**src/rtl/fpdiv.sv**
```systemverilog
// Sequential single-precision divider P = A / B: restoring mantissa division, one quotient bit
// per cycle, RNE rounding, denormal operands flushed to zero, no gradual underflow on the result.
module fpdiv #(
    parameter int EXP_W = 8,
    parameter int MAN_W = 23
) (
    input  logic                   clk,
    input  logic                   rst_n,
    input  logic                   start,
    input  logic [EXP_W+MAN_W:0]   a,
    input  logic [EXP_W+MAN_W:0]   b,
    output logic                   done,
    output logic [EXP_W+MAN_W:0]   p,
    output logic                   uf,
    output logic                   of,
    output logic                   nanf,
    output logic                   inff,
    output logic                   dnf,
    output logic                   zf,
    output logic                   dzf
);
    localparam int W     = EXP_W + MAN_W + 1;
    localparam int SIG_W = MAN_W + 1;
    localparam int QN    = MAN_W + 3;
    localparam int CW    = $clog2(QN);
    localparam int EW    = EXP_W + 2;

    localparam logic [EW-1:0]    BIAS     = EW'((1 << (EXP_W - 1)) - 1);
    localparam logic [EW-1:0]    EMAX     = EW'((1 << EXP_W) - 1);
    localparam logic [EW-1:0]    ONE_E    = EW'(1);
    localparam logic [EXP_W-1:0] EXP_ONES = '1;
    localparam logic [CW-1:0]    CNT_INIT = CW'(QN - 1);
    localparam logic [W-1:0]     QNAN     = {1'b0, {EXP_W{1'b1}}, 1'b1, {(MAN_W - 1){1'b0}}};

    typedef enum logic [2:0] {IDLE, LOAD, DIV, NORM, DONE} state_t;

    state_t            state_reg;
    logic [W-1:0]      op_reg [2];
    logic              sign_reg;
    logic [EW-1:0]     exp_reg;
    logic [SIG_W:0]    rem_reg;
    logic [SIG_W-1:0]  div_reg;
    logic [QN-1:0]     quo_reg;
    logic [CW-1:0]     cnt_reg;
    logic              done_reg;
    logic [W-1:0]      p_reg;
    logic              uf_reg, of_reg, nanf_reg, inff_reg, dnf_reg, zf_reg, dzf_reg;

    // Operand 0 is the dividend, operand 1 the divisor; a denormal counts as zero.
    logic [EXP_W-1:0]  op_exp  [2];
    logic [MAN_W-1:0]  op_frac [2];
    logic [1:0]        op_sign, op_nan, op_inf, op_zero, op_den;

    genvar gi;
    generate
        for (gi = 0; gi < 2; gi++) begin : g_unpack
            assign op_sign[gi] = op_reg[gi][W-1];
            assign op_exp[gi]  = op_reg[gi][W-2:MAN_W];
            assign op_frac[gi] = op_reg[gi][MAN_W-1:0];
            assign op_nan[gi]  = (op_exp[gi] == EXP_ONES) && (op_frac[gi] != '0);
            assign op_inf[gi]  = (op_exp[gi] == EXP_ONES) && (op_frac[gi] == '0);
            assign op_zero[gi] = (op_exp[gi] == '0);
            assign op_den[gi]  = (op_exp[gi] == '0) && (op_frac[gi] != '0);
        end
    endgenerate

    logic              res_sign;
    logic [EW-1:0]     exp_load;
    assign res_sign = op_sign[0] ^ op_sign[1];
    assign exp_load = {2'b00, op_exp[0]} - {2'b00, op_exp[1]} + BIAS;

    // Restoring step: the partial remainder stays below 2*D, so one guard bit suffices.
    logic              rem_ge;
    logic [SIG_W:0]    rem_diff, rem_sub, rem_next;
    assign rem_ge   = rem_reg >= {1'b0, div_reg};
    assign rem_diff = rem_reg - {1'b0, div_reg};
    assign rem_sub  = rem_ge ? rem_diff : rem_reg;
    assign rem_next = rem_sub << 1;

    // Quotient lies in (0.5, 2); the hidden bit is always set after normalisation, so a carry
    // out of the fraction alone signals mantissa overflow to 2.0.
    logic              norm_top, guard, sticky, round_up, carry;
    logic [MAN_W-1:0]  sig_frac;
    logic [MAN_W:0]    frac_rnd;
    logic [EW-1:0]     exp_norm;
    logic              exp_ovf, exp_unf;
    assign norm_top = quo_reg[QN-1];
    assign sig_frac = norm_top ? quo_reg[QN-2:2] : quo_reg[QN-3:1];
    assign guard    = norm_top ? quo_reg[1] : quo_reg[0];
    assign sticky   = (norm_top & quo_reg[0]) | (rem_reg != '0);
    assign round_up = guard & (sticky | sig_frac[0]);
    assign frac_rnd = {1'b0, sig_frac} + {{MAN_W{1'b0}}, round_up};
    assign carry    = frac_rnd[MAN_W];
    assign exp_norm = exp_reg - (norm_top ? '0 : ONE_E) + (carry ? ONE_E : '0);
    assign exp_ovf  = $signed(exp_norm) >= $signed(EMAX);
    assign exp_unf  = exp_norm[EW-1] || (exp_norm == '0);

    always_ff @(posedge clk or negedge rst_n) begin
        if (!rst_n) begin
            state_reg <= IDLE;
            op_reg[0] <= '0;
            op_reg[1] <= '0;
            sign_reg  <= 1'b0;
            exp_reg   <= '0;
            rem_reg   <= '0;
            div_reg   <= '0;
            quo_reg   <= '0;
            cnt_reg   <= '0;
            done_reg  <= 1'b0;
            p_reg     <= '0;
            uf_reg    <= 1'b0;
            of_reg    <= 1'b0;
            nanf_reg  <= 1'b0;
            inff_reg  <= 1'b0;
            dnf_reg   <= 1'b0;
            zf_reg    <= 1'b0;
            dzf_reg   <= 1'b0;
        end else begin
            done_reg <= 1'b0;
            case (state_reg)
                IDLE: begin
                    if (start) begin
                        op_reg[0] <= a;
                        op_reg[1] <= b;
                        p_reg     <= '0;
                        uf_reg    <= 1'b0;
                        of_reg    <= 1'b0;
                        nanf_reg  <= 1'b0;
                        inff_reg  <= 1'b0;
                        dnf_reg   <= 1'b0;
                        zf_reg    <= 1'b0;
                        dzf_reg   <= 1'b0;
                        state_reg <= LOAD;
                    end
                end
                LOAD: begin
                    sign_reg  <= res_sign;
                    dnf_reg   <= |op_den;
                    state_reg <= DONE;
                    if ((|op_nan) || (&op_zero) || (&op_inf)) begin
                        p_reg    <= QNAN;
                        nanf_reg <= 1'b1;
                    end else if (op_inf[0]) begin
                        p_reg    <= {res_sign, EXP_ONES, {MAN_W{1'b0}}};
                        inff_reg <= 1'b1;
                    end else if (op_zero[1]) begin
                        p_reg    <= {res_sign, EXP_ONES, {MAN_W{1'b0}}};
                        inff_reg <= 1'b1;
                        dzf_reg  <= 1'b1;
                    end else if (op_zero[0] || op_inf[1]) begin
                        p_reg    <= {res_sign, {(W - 1){1'b0}}};
                        zf_reg   <= 1'b1;
                    end else begin
                        exp_reg   <= exp_load;
                        rem_reg   <= {2'b01, op_frac[0]};
                        div_reg   <= {1'b1, op_frac[1]};
                        quo_reg   <= '0;
                        cnt_reg   <= CNT_INIT;
                        state_reg <= DIV;
                    end
                end
                DIV: begin
                    rem_reg <= rem_next;
                    quo_reg <= {quo_reg[QN-2:0], rem_ge};
                    cnt_reg <= cnt_reg - CW'(1);
                    if (cnt_reg == '0)
                        state_reg <= NORM;
                end
                NORM: begin
                    if (exp_ovf) begin
                        p_reg    <= {sign_reg, EXP_ONES, {MAN_W{1'b0}}};
                        of_reg   <= 1'b1;
                        inff_reg <= 1'b1;
                    end else if (exp_unf) begin
                        p_reg    <= {sign_reg, {(W - 1){1'b0}}};
                        uf_reg   <= 1'b1;
                        zf_reg   <= 1'b1;
                    end else begin
                        p_reg    <= {sign_reg, exp_norm[EXP_W-1:0], frac_rnd[MAN_W-1:0]};
                    end
                    state_reg <= DONE;
                end
                DONE: begin
                    done_reg  <= 1'b1;
                    state_reg <= IDLE;
                end
                default: state_reg <= IDLE;
            endcase
        end
    end

    assign done = done_reg;
    assign p    = p_reg;
    assign uf   = uf_reg;
    assign of   = of_reg;
    assign nanf = nanf_reg;
    assign inff = inff_reg;
    assign dnf  = dnf_reg;
    assign zf   = zf_reg;
    assign dzf  = dzf_reg;
endmodule

```
**config.mk**
```make
export PLATFORM = ihp-sg13g2
export DESIGN_NAME = fpdiv
export DESIGN_NICKNAME = d
export VERILOG_FILES = /design/src/rtl/fpdiv.sv
export SDC_FILE = /design/constraint.sdc
export NUM_CORES = 1
export LEC_CHECK = 0
export BUFFER_PORTS_ARGS = -buffer_cell sg13g2_buf_2
export CAP_MARGIN = 40
export CORE_ASPECT_RATIO = 2
export CORE_MARGIN = 24
export CORE_UTILIZATION = 57
export DETAILED_ROUTE_END_ITERATION = 12
export PLACE_DENSITY = 0.75
export SLEW_MARGIN = 20
export SYNTH_ARGS = -nofsm -noshare
export SYNTH_HDL_FRONTEND = slang
export SYNTH_SLANG_ARGS = --single-unit
```
**constraint.sdc**
```tcl
create_clock -name clk -period 6.45 [get_ports clk]
set_clock_uncertainty 0.2 [all_clocks]
set_input_delay 0.645 -clock clk [delete_from_list [all_inputs] [get_ports clk]]
set_output_delay 0.645 -clock clk [all_outputs]
set_load 0.02 [all_outputs]
```
# ---- After elaboration in Yosys (flattened, before gate mapping)
# Cells that the tools add are included.
dict set report word_totals {
  in_bits 67
  register_bits 198
  wordCells 153
  out_inout_bits 40
}
dict set report classes {
  n_lt_le_gt_ge 2
  bitwise 9
  mux 57
  addsub 7
  eq_ne 20
  n_reduce_logical 40
}
# op count
set op_table {}
lappend op_table {{32-bit 2-to-1 mux} 5}
lappend op_table {{26-bit 2-to-1 mux} 4}
lappend op_table {{25-bit 2-to-1 mux} 4}
lappend op_table {{32-bit one-hot mux with 3 select lines} 1}
lappend op_table {{31-bit 2-to-1 mux} 2}
lappend op_table {{26-bit one-hot mux with 2 select lines} 1}
lappend op_table {{25-bit one-hot mux with 2 select lines} 1}
lappend op_table {{23-bit zero test} 2}
lappend op_table {{23-bit nonzero test} 2}
lappend op_table {{25-bit by 24-bit greater-or-equal comparator with 1-bit output} 1}
lappend op_table {{25-bit nonzero test} 1}
lappend op_table {{23-bit by 1-bit adder with 24-bit output} 1}
lappend op_table {{24-bit 2-to-1 mux} 1}
lappend op_table {{2-bit != test, second input constant} 12}
lappend op_table {{24-bit subtractor} 1}
lappend op_table {{23-bit 2-to-1 mux} 1}
lappend op_table {{5-bit 2-to-1 mux} 4}
lappend op_table {{5-bit AND reduction} 4}
lappend op_table {{1-bit 2-to-1 mux} 18}
lappend op_table {{3-bit 2-to-1 mux} 6}
lappend op_table {{8-bit equality test, second input constant} 2}
lappend op_table {{8-bit zero test} 2}
lappend op_table {{3-bit one-hot mux with 4 select lines} 1}
lappend op_table {{10-bit by 1-bit adder with 10-bit output} 1}
lappend op_table {{29 further kinds} 57}

# ---- Depth between registers and ports, before layout
# Gate-level depths: netlist of run 1.
dict set report logic_depth {
  ltp_word 12
  mapped_depth 18
  depth_no_buf 12
}

# ---- Worst setup path before layout of run 1
# OpenSTA, ideal clock, no wires.
dict set report synth_path {
  kind {register -> register}
  start {register quo_reg[1]}
  end {register p_reg[22] (netlist: p[22])}
  setup_slack_ns 3.971
  arrival_time_ns 2.151
  t_required_ns 6.122
  stages_incl_launch_ff 19
  path_buffers 7
  synth_period_minus_slack_ns 2.479
  setup_time_ns 0.128
  path_cell_list {dfrbpq_1 -> buf_16 -> and3_1 -> buf_8 -> nand4_1 -> buf_4 -> nor4_2 -> and4_1 -> buf_8 -> inv_1 -> o21ai_1 -> mux2_1 -> xnor2_1 -> nor2b_1 -> buf_4 -> nand3_1 -> buf_8 -> buf_16 -> o21ai_1}
}
dict set report synth_via {
  elab_chain_len 11
  word_cells_on_any_way 13
  classes_between {add/sub: 2; order compare: 1; mux: 6; bitwise: 2; reduce/logical: 2}
}
# element line
set synth_lines {}
lappend synth_lines {{start, declared} 43} ;# logic [QN-1:0] quo_reg;
lappend synth_lines {{start signal, assigned} 164} ;# quo_reg <= {quo_reg[QN-2:0], rem_ge};
lappend synth_lines {{23-bit 2-to-1 mux} 88} ;# assign sig_frac = norm_top ? quo_reg[QN-2:2] : quo_reg[QN-3:1];
lappend synth_lines {{1-bit OR} 91} ;# assign round_up = guard & (sticky | sig_frac[0]);
lappend synth_lines {{1-bit bitwise AND} 91}
lappend synth_lines {{23-bit by 1-bit adder with 24-bit output (*)} 92} ;# assign frac_rnd = {1'b0, sig_frac} + {{MAN_W{1'b0}}, round_up};
lappend synth_lines {{branches (longest 5 deep; another with 10-bit by 1-bit adder with 10-bit output)} -}
lappend synth_lines {{31-bit 2-to-1 mux (*)} 170} ;# if (exp_ovf) begin
lappend synth_lines {{32-bit one-hot mux with 3 select lines (*)} 120} ;# case (state_reg)
lappend synth_lines {{end signal, assigned} 171} ;# p_reg <= {sign_reg, EXP_ONES, {MAN_W{1'b0}}};
lappend synth_lines {{end signal, assigned} 175} ;# p_reg <= {sign_reg, {(W - 1){1'b0}}};
lappend synth_lines {{end signal, assigned} 179} ;# p_reg <= {sign_reg, exp_norm[EXP_W-1:0], frac_rnd[MAN_W-1:0]};
lappend synth_lines {{end, declared} 46} ;# logic [W-1:0] p_reg;
# Mark *: on every way between the ends.
# A chain may end at the register's enable or synchronous reset.

# ---- Final worst setup path of run 1
dict set report layout_path {
  start {register quo_reg[25]}
  end {register p_reg[5] (netlist: p[5])}
}
dict set report layout_via {
  elab_chain_len 12
  word_cells_on_any_way 17
  classes_between {add/sub: 3; order compare: 1; mux: 7; bitwise: 4; reduce/logical: 2}
}
# element line
set layout_lines {}
lappend layout_lines {{branches (longest 10 deep; another with 23-bit by 1-bit adder with 24-bit output)} -}
lappend layout_lines {{31-bit 2-to-1 mux (*)} 170}
lappend layout_lines {{32-bit one-hot mux with 3 select lines (*)} 120}
# Marked as above.

==> impl_summary.txt, run 1 <==
----------------------------------------------------
[Timing]
  FMAX ... 281.0 MHz
  Transition time at the pin with the least slew margin ... 0.4191 ns
  Slew HR ... 0.8329
  Clock period minus final worst setup slack ... 3.559 ns
  Final number of max-transition violations ... 0
  Portion of the clock cycle consumed by the worst path in the final layout ... 0.5518
  Total count of hold-check failures in the final report ... 0
  Smallest setup slack after layout ... 2.891 ns
  Post-Route Setup TNS ... 0 ns
  Setup repair after global routing missed its margin ... false
  Max-fanout violation count ... 1
  Finish-stage setup viols ... 0

[Final layout]
  Layout cell share with drive strength beyond 1 ... 0.1188
  Number of antenna diodes ... 0
  Number of flip-flops in the largest register ... 46
  Net total in the final layout ... 1485
  Area growth syn-to-layout ... 10.85%
  Filler Cell Count ... 1795

[Global route]
  Largest net degree at the start of global routing ... 17
  Overall routing resource usage ... 0.09025
  Antenna violations before repair ... 0
  Congestion Overflow GR ... 0
  Vias in the first global route ... 8810
  First-pass GRT wire length ... 60340 microns

[Synth]
  Cell types with the highest counts after synthesis ... sg13g2_dfrbpq_1 (198), sg13g2_nand2_1 (136), sg13g2_o21ai_1 (136)
  Dominant register cell in the synthesized netlist ... sg13g2_dfrbpq_1
  Yosys top cell by area ... sg13g2_dfrbpq_1
  Share of synthesized area occupied by flip-flops and latches ... 0.4695
  Average instance area after synthesis ... 16.40 sq um
  Synth unique cells ... 35
  Syn_nets ... 1327
  Leading post-synthesis cells by cell area ... sg13g2_dfrbpq_1 (47%), sg13g2_mux2_1 (9.2%), sg13g2_o21ai_1 (6.0%)
  Mapped cell area ... 20660 sq um
  Synthesized instance count ... 1260
  Synth warnings ... 1
  Flop and latch count out of synthesis ... 198
  Library cell with the highest instance count after synthesis ... sg13g2_dfrbpq_1
  Fraction of post-synthesis cell area in the top cell type by area ... 0.4695

[Floorplan]
  Inserted tap cell count ... 0
  Overall die area ... 57930 sq um
  Standard-cell row count ... 70
  Standard cell core area ... 35560 sq um
  Initial core utilization ... 0.5809
  Die Span X ... 182.6 microns
  I/O pin cnt ... 107
  Vertical die dimension ... 317.2 microns

[Critical path]
  Worst reg2reg endpoint ... p[5]
  Most numerous cell on the critical path ... sg13g2_buf_1
  Worst reg2reg startpoint ... quo_reg[25]
  Worst setup path endpoint ... p[5]
  Slack of the worst reg-to-reg path ... 2.89 ns
  Cell with the biggest individual delay on the critical path ... sg13g2_nor4_2
  Data arrival time of the worst path ... 3.60 ns
  Worst Setup SP ... quo_reg[25]
  Delay of the slowest cell on the worst path ... 0.36 ns
  Worst setup SP type ... register
  Chain of cells forming the critical path ... buf_1 -> buf_1 -> buf_1 -> buf_1 -> nand3_1 -> a21o_1 -> nor4_2 -> and4_1 -> inv_1 -> o21ai_1 -> mux2_1 -> xnor2_1 -> nor2b_1 -> nand3_1 -> buf_1 -> buf_1 -> buf_1 -> o21ai_1
  Highest fanout seen on the critical path ... 8
  Classification of the worst setup path ... register to register
  Setup crit end kind ... register
  Data required time at the worst endpoint ... 6.49 ns
  R2R cell count ... 18

[Drt]
  Number of antenna-violating nets in the routed design ... 0
  Number of vias per cell ... 6.459
  Total routed wirelength ... 39420 microns
  Violation count after the first detailed-route iteration ... 662
  Routed wire length per instance ... 27.72 microns
  Final routed DRC violation total ... 0
  Length of the first detailed-routing pass in iterations ... 5
  Routed via count ... 9185

[CTS]
  Reg clk slew, reported paths ... 0.03 ns
  Htree depth ... 5
  Resize count post-CTS ... 0
  Post-CTS repair timing setup buffer count ... 0
  Post-CTS Hold Fix Bufs ... 0
  Number of CTS-inserted buffers ... 49
  CTS tree ... done
  Clk sinks ... 198
  Clock root cell ... sg13g2_buf_8
  Deepest clock path buffer count ... 3
  Clock latency on the worst-skew pair ... 0.37 ns

[Job]
  Max-cap check violation count ... 0

[Worst hold path]
  Hold WC Path Type ... register to register

[Placement]
  Last weighted congestion value of the routability-driven placer ... 0.5044
  Number of I/O port buffers ... 106
  Half-perimeter wire length after placement ... 31510 microns
  Worst slack after detailed placement ... 2.987 ns

[Pwr]
  Clock Power Share ... 0.194
  Ratio of total power to cell area ... 250.6 nW/um^2
  Net Sw Frac ... 0.3062
  Static leakage power ... 0.9275 uW
  Worst vdd ir ... 0.005645 V
  Logic pwr share ... 0.342
  Net switching power figure ... 1757 uW
  Final Total Pwr ... 5738 uW
  Int Power ... 3980 uW
  Share of total power in sequential cells ... 0.465

[Status]
  Violated checks ... max-fanout violations
  Status ... finished, violations left

----------------------------------------------------
-- how the worst min path moves through the flow --
| stage | slack (ns) | startpoint | depth (start not counted) | to |
|---|---|---|---|---|
| after detailed placement | 0.08 | p[12] | 2 | p[12] |
| after global placement | 0.07 | p[31] | 2 | p[31] |
| after CTS | 0.08 | p[12] | 2 | p[12] |
| after global routing | 0.09 | p[11] | 2 | p[11] |
| final | 0.08 | p[12] | 2 | p[12] |
| after floorplan | 0.07 | cnt_reg[2] | 1 | cnt_reg[2] |
-- per-layer routing --
metal | global-route usage | up-vias | wire length [microns]
Metal4 | 0.004254 | 0 | 2365
Metal5 | 0 | - | 0
Metal3 | 0.1115 | 307 | 13970
Metal2 | 0.2623 | 4107 | 23080
Metal1 | - | 4771 | -
-- power by group through the flow --
stage / clock network, uW / logic, uW / registers [uW]
floorplan: 0 / 1660 / 2520
detailed placement: 0 / 1940 / 2680
finish: 1110 / 1960 / 2670
global route: 1170 / 2160 / 2720
CTS: 1120 / 1950 / 2670
global placement: 0 / 1900 / 2670
-- critical path, delay by kind of cell, from the launching register on --
kind | cells | cell delay (ns)
buffers and inverters | 8 | 1.13
and+or+nand+nor | 5 | 1.20
xor gates and xnor gates | 1 | 0.12
AOI/OAI and AO/OA | 3 | 0.30
muxes | 1 | 0.20
DFF | 1 | 0.27
-- stage by stage --
step	hold WS (ns)	std cells	area [sq um]	util
after floorplan	0.07027	1260	20660	-
after global placement	0.07123	1367	21360	0.6007
after detailed placement	0.07560	1367	21360	0.6007
after CTS	0.08347	1422	22900	0.6439
after global routing	0.09463	1422	22900	0.6439
final	0.07919	1422	22900	0.6439
-- layout by cell type, fill, tap and decap left out, types with 32 or more instances in the layout --
cell type        count
sg13g2_dfrbpq_1    198
sg13g2_nand2_1     136
sg13g2_buf_1        98
sg13g2_nand2b_1     32
sg13g2_a21oi_1      55
sg13g2_buf_2       106
sg13g2_nor2_1       61
sg13g2_nor3_1       36
sg13g2_nor2b_1      32
sg13g2_o21ai_1     136
sg13g2_buf_8        33
sg13g2_mux2_1      105
sg13g2_nand3_1      49
sg13g2_inv_1        79
sg13g2_xnor2_1      80
-- layout make-up --
cell class | instances | area (sq um) | area share
inverters | 73 | 397.4 | 0.01735
multi-input cells | 892 | 9593 | 0.4189
repair buffers | 204 | 1673 | 0.07305
flip-flops and latches | 198 | 9700 | 0.4236
clock inverters | 6 | 32.66 | 0.001426
clock buffers | 49 | 1504 | 0.06568
-- logic make-up after synthesis --
logic type      synth area share
simple gates              0.1923
compound gates            0.1102
flops                     0.4695
buf+inv                  0.06614
mux                      0.09222
xor+xnor                 0.06956
Power figures use the tool's default switching activity.
==> inputs of run 2 (changes only) <==
--- a/config.mk
+++ b/config.mk
@@ -9,9 +9,9 @@
 export CAP_MARGIN = 40
 export CORE_ASPECT_RATIO = 2
 export CORE_MARGIN = 24
-export CORE_UTILIZATION = 57
+export CORE_UTILIZATION = 54
 export DETAILED_ROUTE_END_ITERATION = 12
-export PLACE_DENSITY = 0.75
+export PLACE_DENSITY = 0.74
 export SLEW_MARGIN = 20
 export SYNTH_ARGS = -nofsm -noshare
 export SYNTH_HDL_FRONTEND = slang
==> constraint.sdc (replaced) <==
create_clock -name clk -period 2.87 [get_ports clk]
set_clock_uncertainty 0.2 [all_clocks]
set_input_delay 0.287 -clock clk [delete_from_list [all_inputs] [get_ports clk]]
set_output_delay 0.287 -clock clk [all_outputs]
set_load 0.02 [all_outputs]
==> impl_summary.txt, run 2 (synthesis results as in run 1) <==
----------------------------------------------------
[Final layout]
  Leading cell type in the layout, fill and taps excluded ... sg13g2_dfrbpq_1
  Net total in the final layout ... 1571
  Final cell count without fillers ... 1508
  Area growth syn-to-layout ... 16.92%
  Storage cell area ... 9700 sq um
  Filler Cell Count ... 1809
  Layout cell share with drive strength beyond 1 ... 0.1227
  Final standard cell utilization of the core ... 0.6420
  Finished layout cell area ... 24150 sq um
  Commonest cells after routing, fill and taps aside ... sg13g2_dfrbpq_1 (198), sg13g2_nand2_1 (136), sg13g2_o21ai_1 (136)
  Area of combinational cells with multiple inputs ... 9596 sq um
  Number of antenna diodes ... 0
  Number of flip-flops in the largest register ... 46

[Critical path]
  Highest fanout seen on the critical path ... 8
  R2R cell count ... 18
  Classification of the worst setup path ... register to register
  Data required time at the worst endpoint ... 2.93 ns
  Data arrival time of the worst path ... 2.72 ns
  Slack of the worst reg-to-reg path ... 0.21 ns
  Worst reg2reg startpoint ... quo_reg[25]
  Worst reg2reg endpoint ... p[2]
  Worst setup SP type ... register
  Setup crit end kind ... register

[Floorplan]
  Standard-cell row count ... 72
  Initial core utilization ... 0.5491
  Standard cell core area ... 37620 sq um
  Die Span X ... 186.3 microns
  Overall die area ... 60480 sq um
  I/O pin cnt ... 107
  Vertical die dimension ... 324.6 microns
  Inserted tap cell count ... 0

[CTS]
  Reg clk slew, reported paths ... 0.03 ns
  CTS tree ... done
  Deepest clock path buffer count ... 3
  Number of CTS-inserted buffers ... 49
  Clock root cell ... sg13g2_buf_8
  Clock latency on the worst-skew pair ... 0.38 ns
  Clk sinks ... 198
  Htree depth ... 5

[Global route]
  Largest net degree at the start of global routing ... 17
  Antenna violations before repair ... 0
  First-pass GRT wire length ... 63570 microns
  Vias in the first global route ... 9158
  Congestion Overflow GR ... 0
  Overall routing resource usage ... 0.09193

[Drt]
  Routed via count ... 9607
  Length of the first detailed-routing pass in iterations ... 5
  Routed wire length per instance ... 27.53 microns
  Final routed DRC violation total ... 0
  Total routed wirelength ... 41510 microns
  Number of antenna-violating nets in the routed design ... 0
  Number of vias per cell ... 6.371
  Violation count after the first detailed-route iteration ... 717

[Timing]
  Slew HR ... 0.8294
  Final number of max-transition violations ... 0
  Smallest setup slack after layout ... 0.2073 ns
  Post-Route Setup TNS ... 0 ns
  Transition time at the pin with the least slew margin ... 0.4277 ns
  Clock period minus final worst setup slack ... 2.663 ns
  Max-fanout violation count ... 1
  Total count of hold-check failures in the final report ... 0
  Portion of the clock cycle consumed by the worst path in the final layout ... 0.9278
  Finish-stage setup viols ... 0
  FMAX ... 375.6 MHz

[Worst hold path]
  WHS Endpoint ... p[7]
  Startpoint of the tightest hold check path ... p[7]
  Hold WC Path Type ... register to register
  Cells on Worst Hold Path ... 2

[Placement]
  Last weighted congestion value of the routability-driven placer ... 0.4912
  Post-detailed-placement cell area ... 21490 sq um
  Number of I/O port buffers ... 106
  Worst slack after detailed placement ... 0.01497 ns
  Cells after DPL ... 1381
  Half-perimeter wire length after placement ... 31980 microns

[Status]
  Violated checks ... max-fanout violations
  Status ... finished, violations left

[Pwr]
  Share of total power in sequential cells ... 0.459
  Int Power ... 9033 uW
  Worst vdd ir ... 0.009644 V
  Clock Power Share ... 0.191
  Static leakage power ... 1.017 uW
  Logic pwr share ... 0.350
  Net Sw Frac ... 0.3073
  Net switching power figure ... 4008 uW
  Ratio of total power to cell area ... 540.0 nW/um^2

[Job]
  Max-cap check violation count ... 0

----------------------------------------------------
==> run 2: worst max-delay path: stages, from the launching register on <==
cell and delay, ns:
sg13g2_dfrbpq_1 0.21, sg13g2_buf_2 0.15, sg13g2_buf_2 0.12, sg13g2_nand3b_1 0.10, sg13g2_a21o_1 0.15, sg13g2_nor4_2 0.12, sg13g2_buf_2 0.14, sg13g2_buf_1 0.08
sg13g2_a21o_1 0.13, sg13g2_nor3_2 0.08, sg13g2_buf_1 0.09, sg13g2_nor2_1 0.09, sg13g2_nand3_1 0.10, sg13g2_a221oi_1 0.21, sg13g2_a21oi_2 0.13, sg13g2_nand3_1 0.08
sg13g2_buf_2 0.14, sg13g2_buf_2 0.15, sg13g2_o21ai_1 0.08
==> run 2: area by class of cell <==
type | count | area share
clock buffers | 49 | 0.06227
clock inverters | 6 | 0.001352
inverters | 73 | 0.01645
multi-input cells | 892 | 0.3973
flip-flops and latches | 198 | 0.4016
repair buffers | 290 | 0.1210
==> run 2: timing repair <==
action,4_1_cts,5_1_grt
hold buffers,66,0
endpoints found under the setup margin,0,32
endpoints found under the hold margin,68,0
resized for setup,0,2
setup buffers,0,6
==> run 2: worst max path at each step <==
stage	startpoint	to	slack (ns)	depth (start not counted)
after CTS	quo_reg[25]	p[2]	0.02	14
after global placement	quo_reg[25]	p[2]	0.1	14
after global routing	quo_reg[25]	p[3]	-0.02	15
final	quo_reg[25]	p[2]	0.21	18
after detailed placement	quo_reg[25]	p[2]	0.01	14
after floorplan	quo_reg[1]	p[22]	0.39	18
==> run 2: power groups by stage <==
stage	Combinational (uW)	Clock, uW	Sequential [uW]
6_report	4560	2490	5990
3_5_place_dp	4410	0	6030
2_1_floorplan	3720	0	5670
5_1_grt	5010	2630	6110
3_3_place_gp	4320	0	6000
4_1_cts	4500	2520	6000
==> run 2: per-layer routing <==
metal,wire length (microns),part of all wire,vias up,track usage
Metal5,2,0.000048,-,0
Metal4,3483,0.084,2,0.008382
Metal3,14700,0.35,364,0.1145
Metal2,23320,0.56,4286,0.2599
Metal1,-,-,4955,-
==> run 2: stage by stage <==
| stage | hold slack (ns) | total power [uW] |
|---|---|---|
| after floorplan | 0.07027 | 9391 |
| after global placement | 0.07155 | 10320 |
| after detailed placement | 0.07484 | 10440 |
| after CTS | 0.08353 | 13020 |
| after global routing | 0.09143 | 13750 |
| final | 0.07957 | 13040 |
==> inputs of run 3 (changes only) <==
--- a/config.mk
+++ b/config.mk
@@ -7,11 +7,13 @@
 export LEC_CHECK = 0
 export BUFFER_PORTS_ARGS = -buffer_cell sg13g2_buf_2
 export CAP_MARGIN = 40
+export CELL_PAD_IN_SITES_DETAIL_PLACEMENT = 1
+export CELL_PAD_IN_SITES_GLOBAL_PLACEMENT = 1
 export CORE_ASPECT_RATIO = 2
 export CORE_MARGIN = 24
-export CORE_UTILIZATION = 54
+export CORE_UTILIZATION = 44
 export DETAILED_ROUTE_END_ITERATION = 12
-export PLACE_DENSITY = 0.74
+export PLACE_DENSITY = 0.75
 export SLEW_MARGIN = 20
 export SYNTH_ARGS = -nofsm -noshare
 export SYNTH_HDL_FRONTEND = slang
==> impl_summary.txt, run 3 (synthesis results as in run 1) <==
----------------------------------------------------
[CTS]
  Clock root cell ... sg13g2_buf_16
  Number of CTS-inserted buffers ... 49
  Reg clk slew, reported paths ... 0.02 ns
  Clock latency on the worst-skew pair ... 0.30 ns
  Deepest clock path buffer count ... 3
  Htree depth ... 5
  Clk sinks ... 198
  CTS tree ... done

[Drt]
  Final routed DRC violation total ... 0
  Length of the first detailed-routing pass in iterations ... 5
  Routed via count ... 9844
  Total routed wirelength ... 47710 microns
  Number of antenna-violating nets in the routed design ... 0
  Number of vias per cell ... 6.537
  Violation count after the first detailed-route iteration ... 562
  Routed wire length per instance ... 31.68 microns

[Critical path]
  Cell with the biggest individual delay on the critical path ... sg13g2_dfrbpq_2
  Top delay family on crit path ... simple AND/OR/NAND/NOR gates
  Worst setup SP type ... register
  Setup crit end kind ... register
  Highest fanout seen on the critical path ... 8
  Data arrival time of the worst path ... 2.60 ns
  Most numerous cell on the critical path ... sg13g2_buf_4
  Data required time at the worst endpoint ... 2.82 ns
  Chain of cells forming the critical path ... buf_4 -> mux2_1 -> nand4_1 -> nor4_2 -> buf_4 -> a21o_1 -> nor3_2 -> o21ai_1 -> mux2_1 -> xnor2_1 -> nor2b_2 -> nand3_1 -> buf_4 -> buf_2 -> o21ai_1
  Delay of the slowest cell on the worst path ... 0.23 ns
  Buffers plus inverters on the worst setup path ... 4
  Classification of the worst setup path ... register to register

[Final layout]
  Number of antenna diodes ... 0
  Net total in the final layout ... 1569
  Layout cell share with drive strength beyond 1 ... 0.1248
  Filler Cell Count ... 3004
  Area growth syn-to-layout ... 20.44%
  Number of flip-flops in the largest register ... 46
  Final cell count without fillers ... 1506
  Leading cell type in the layout, fill and taps excluded ... sg13g2_dfrbpq_1
  Commonest cells after routing, fill and taps aside ... sg13g2_dfrbpq_1 (197), sg13g2_nand2_1 (136), sg13g2_o21ai_1 (136)

[Status]
  Status ... finished, violations left
  Violated checks ... max-fanout violations

[Global route]
  Metal4 Resource Use GR ... 0.004000
  Global routing usage on Metal3 ... 0.1095
  Antenna violations before repair ... 0
  Overall routing resource usage ... 0.08949
  Vias in the first global route ... 9851
  Metal2 demand-to-capacity share in global routing ... 0.2590
  First-pass GRT wire length ... 72880 microns
  Top Usage Layer GRT ... Metal2
  Congestion Overflow GR ... 0
  Largest net degree at the start of global routing ... 17

[Timing]
  Setup repair after global routing missed its margin ... true
  Finish-stage setup viols ... 0
  Slew HR ... 0.8278
  Final number of max-transition violations ... 0
  Max-fanout violation count ... 1
  Total count of hold-check failures in the final report ... 0
  Portion of the clock cycle consumed by the worst path in the final layout ... 0.9224
  FMAX ... 377.8 MHz
  Clock period minus final worst setup slack ... 2.647 ns
  Transition time at the pin with the least slew margin ... 0.4318 ns

[Pwr]
  Worst vdd ir ... 0.01276 V
  Ratio of total power to cell area ... 572.3 nW/um^2
  Static leakage power ... 1.383 uW
  Final Total Pwr ... 14240 uW

[Floorplan]
  Standard-cell row count ... 80
  Inserted tap cell count ... 0
  Standard cell core area ... 46300 sq um
  Overall die area ... 71320 sq um
  Vertical die dimension ... 354.4 microns
  I/O pin cnt ... 107
  Initial core utilization ... 0.4462
  Die Span X ... 201.2 microns

[Worst hold path]
  Hold WC Path Type ... input port to register

[Placement]
  Last weighted congestion value of the routability-driven placer ... 0.4981
  Half-perimeter wire length after placement ... 36040 microns
  Number of I/O port buffers ... 106
  Cells after DPL ... 1386

[Job]
  Max-cap check violation count ... 0

----------------------------------------------------
[run 3: timing repair]
action,CTS,global route
endpoints found under the setup margin,4,51
hold endpoints to repair,64,0
gates resized for setup,2,6
hold buffers,64,0
setup buffers,0,1
pin swaps,0,3
[run 3: worst reg2reg max path, stage delays in order (launching register included)]
cell and delay, ns:
sg13g2_dfrbpq_2 0.23, sg13g2_buf_4 0.13, sg13g2_mux2_1 0.13, sg13g2_nand4_1 0.17, sg13g2_nor4_2 0.17, sg13g2_buf_4 0.15, sg13g2_a21o_1 0.15, sg13g2_nor3_2 0.08
sg13g2_o21ai_1 0.13, sg13g2_mux2_1 0.20, sg13g2_xnor2_1 0.15, sg13g2_nor2b_2 0.10, sg13g2_nand3_1 0.16, sg13g2_buf_4 0.14, sg13g2_buf_2 0.12, sg13g2_o21ai_1 0.11
[run 3: routing by layer]
layer	wire (microns)	vias up
Metal5	2	-
Metal4	2153	2
Metal3	16670	268
Metal2	28880	4628
Metal1	-	4946
[run 3: cell type report]
class | instances | area, sq um | area share
repair buffers | 288 | 2928 | 0.1177
clock buffers | 49 | 2223 | 0.08933
inverters | 73 | 397.4 | 0.01597
clock inverters | 6 | 32.66 | 0.001313
multi-input cells | 892 | 9598 | 0.3858
flip-flops and latches | 198 | 9702 | 0.3899
[run 3: through the flow]
stage / util / TNS, ns / worst slack [ns] / instance area, sq um / hold WS (ns)
final: 0.5373 / 0 / 0.2228 / 24880 / 0.03595
after global placement: 0.4654 / 0 / 0.09339 / 21550 / 0.07231
after CTS: 0.5367 / 0 / 0.06089 / 24850 / 0.005340
after global routing: 0.5373 / 0 / 0.01730 / 24880 / 0.009532
after floorplan: - / 0 / 0.3911 / 20660 / 0.07027
after detailed placement: 0.4654 / -0.004411 / -0.004411 / 21550 / 0.07557
[run 3: path summary, 6_finish.rpt]
check / cells after the start / slack (ns) / end / start
worst max-delay path: 15 / 0.22 / p[4] / quo_reg[25]
worst min-delay path: 3 / 0.04 / state_reg[0] / start
worst max register to register: 15 / 0.22 / p[4] / quo_reg[25]
worst min register to register: 2 / 0.08 / p[13] / p[13]
max in group asynchronous: 5 / 1.60 / quo_reg[13] / rst_n
min in group asynchronous: 2 / 0.18 / op_frac[27] / rst_n
[run 3: report_power, final]
| group | switching (uW) | total [uW] | internal (uW) |
|---|---|---|---|
| Combinational | 2560 | 4720 | 2160 |
| Clock | 998 | 3480 | 2480 |
| Sequential | 800 | 6040 | 5240 |
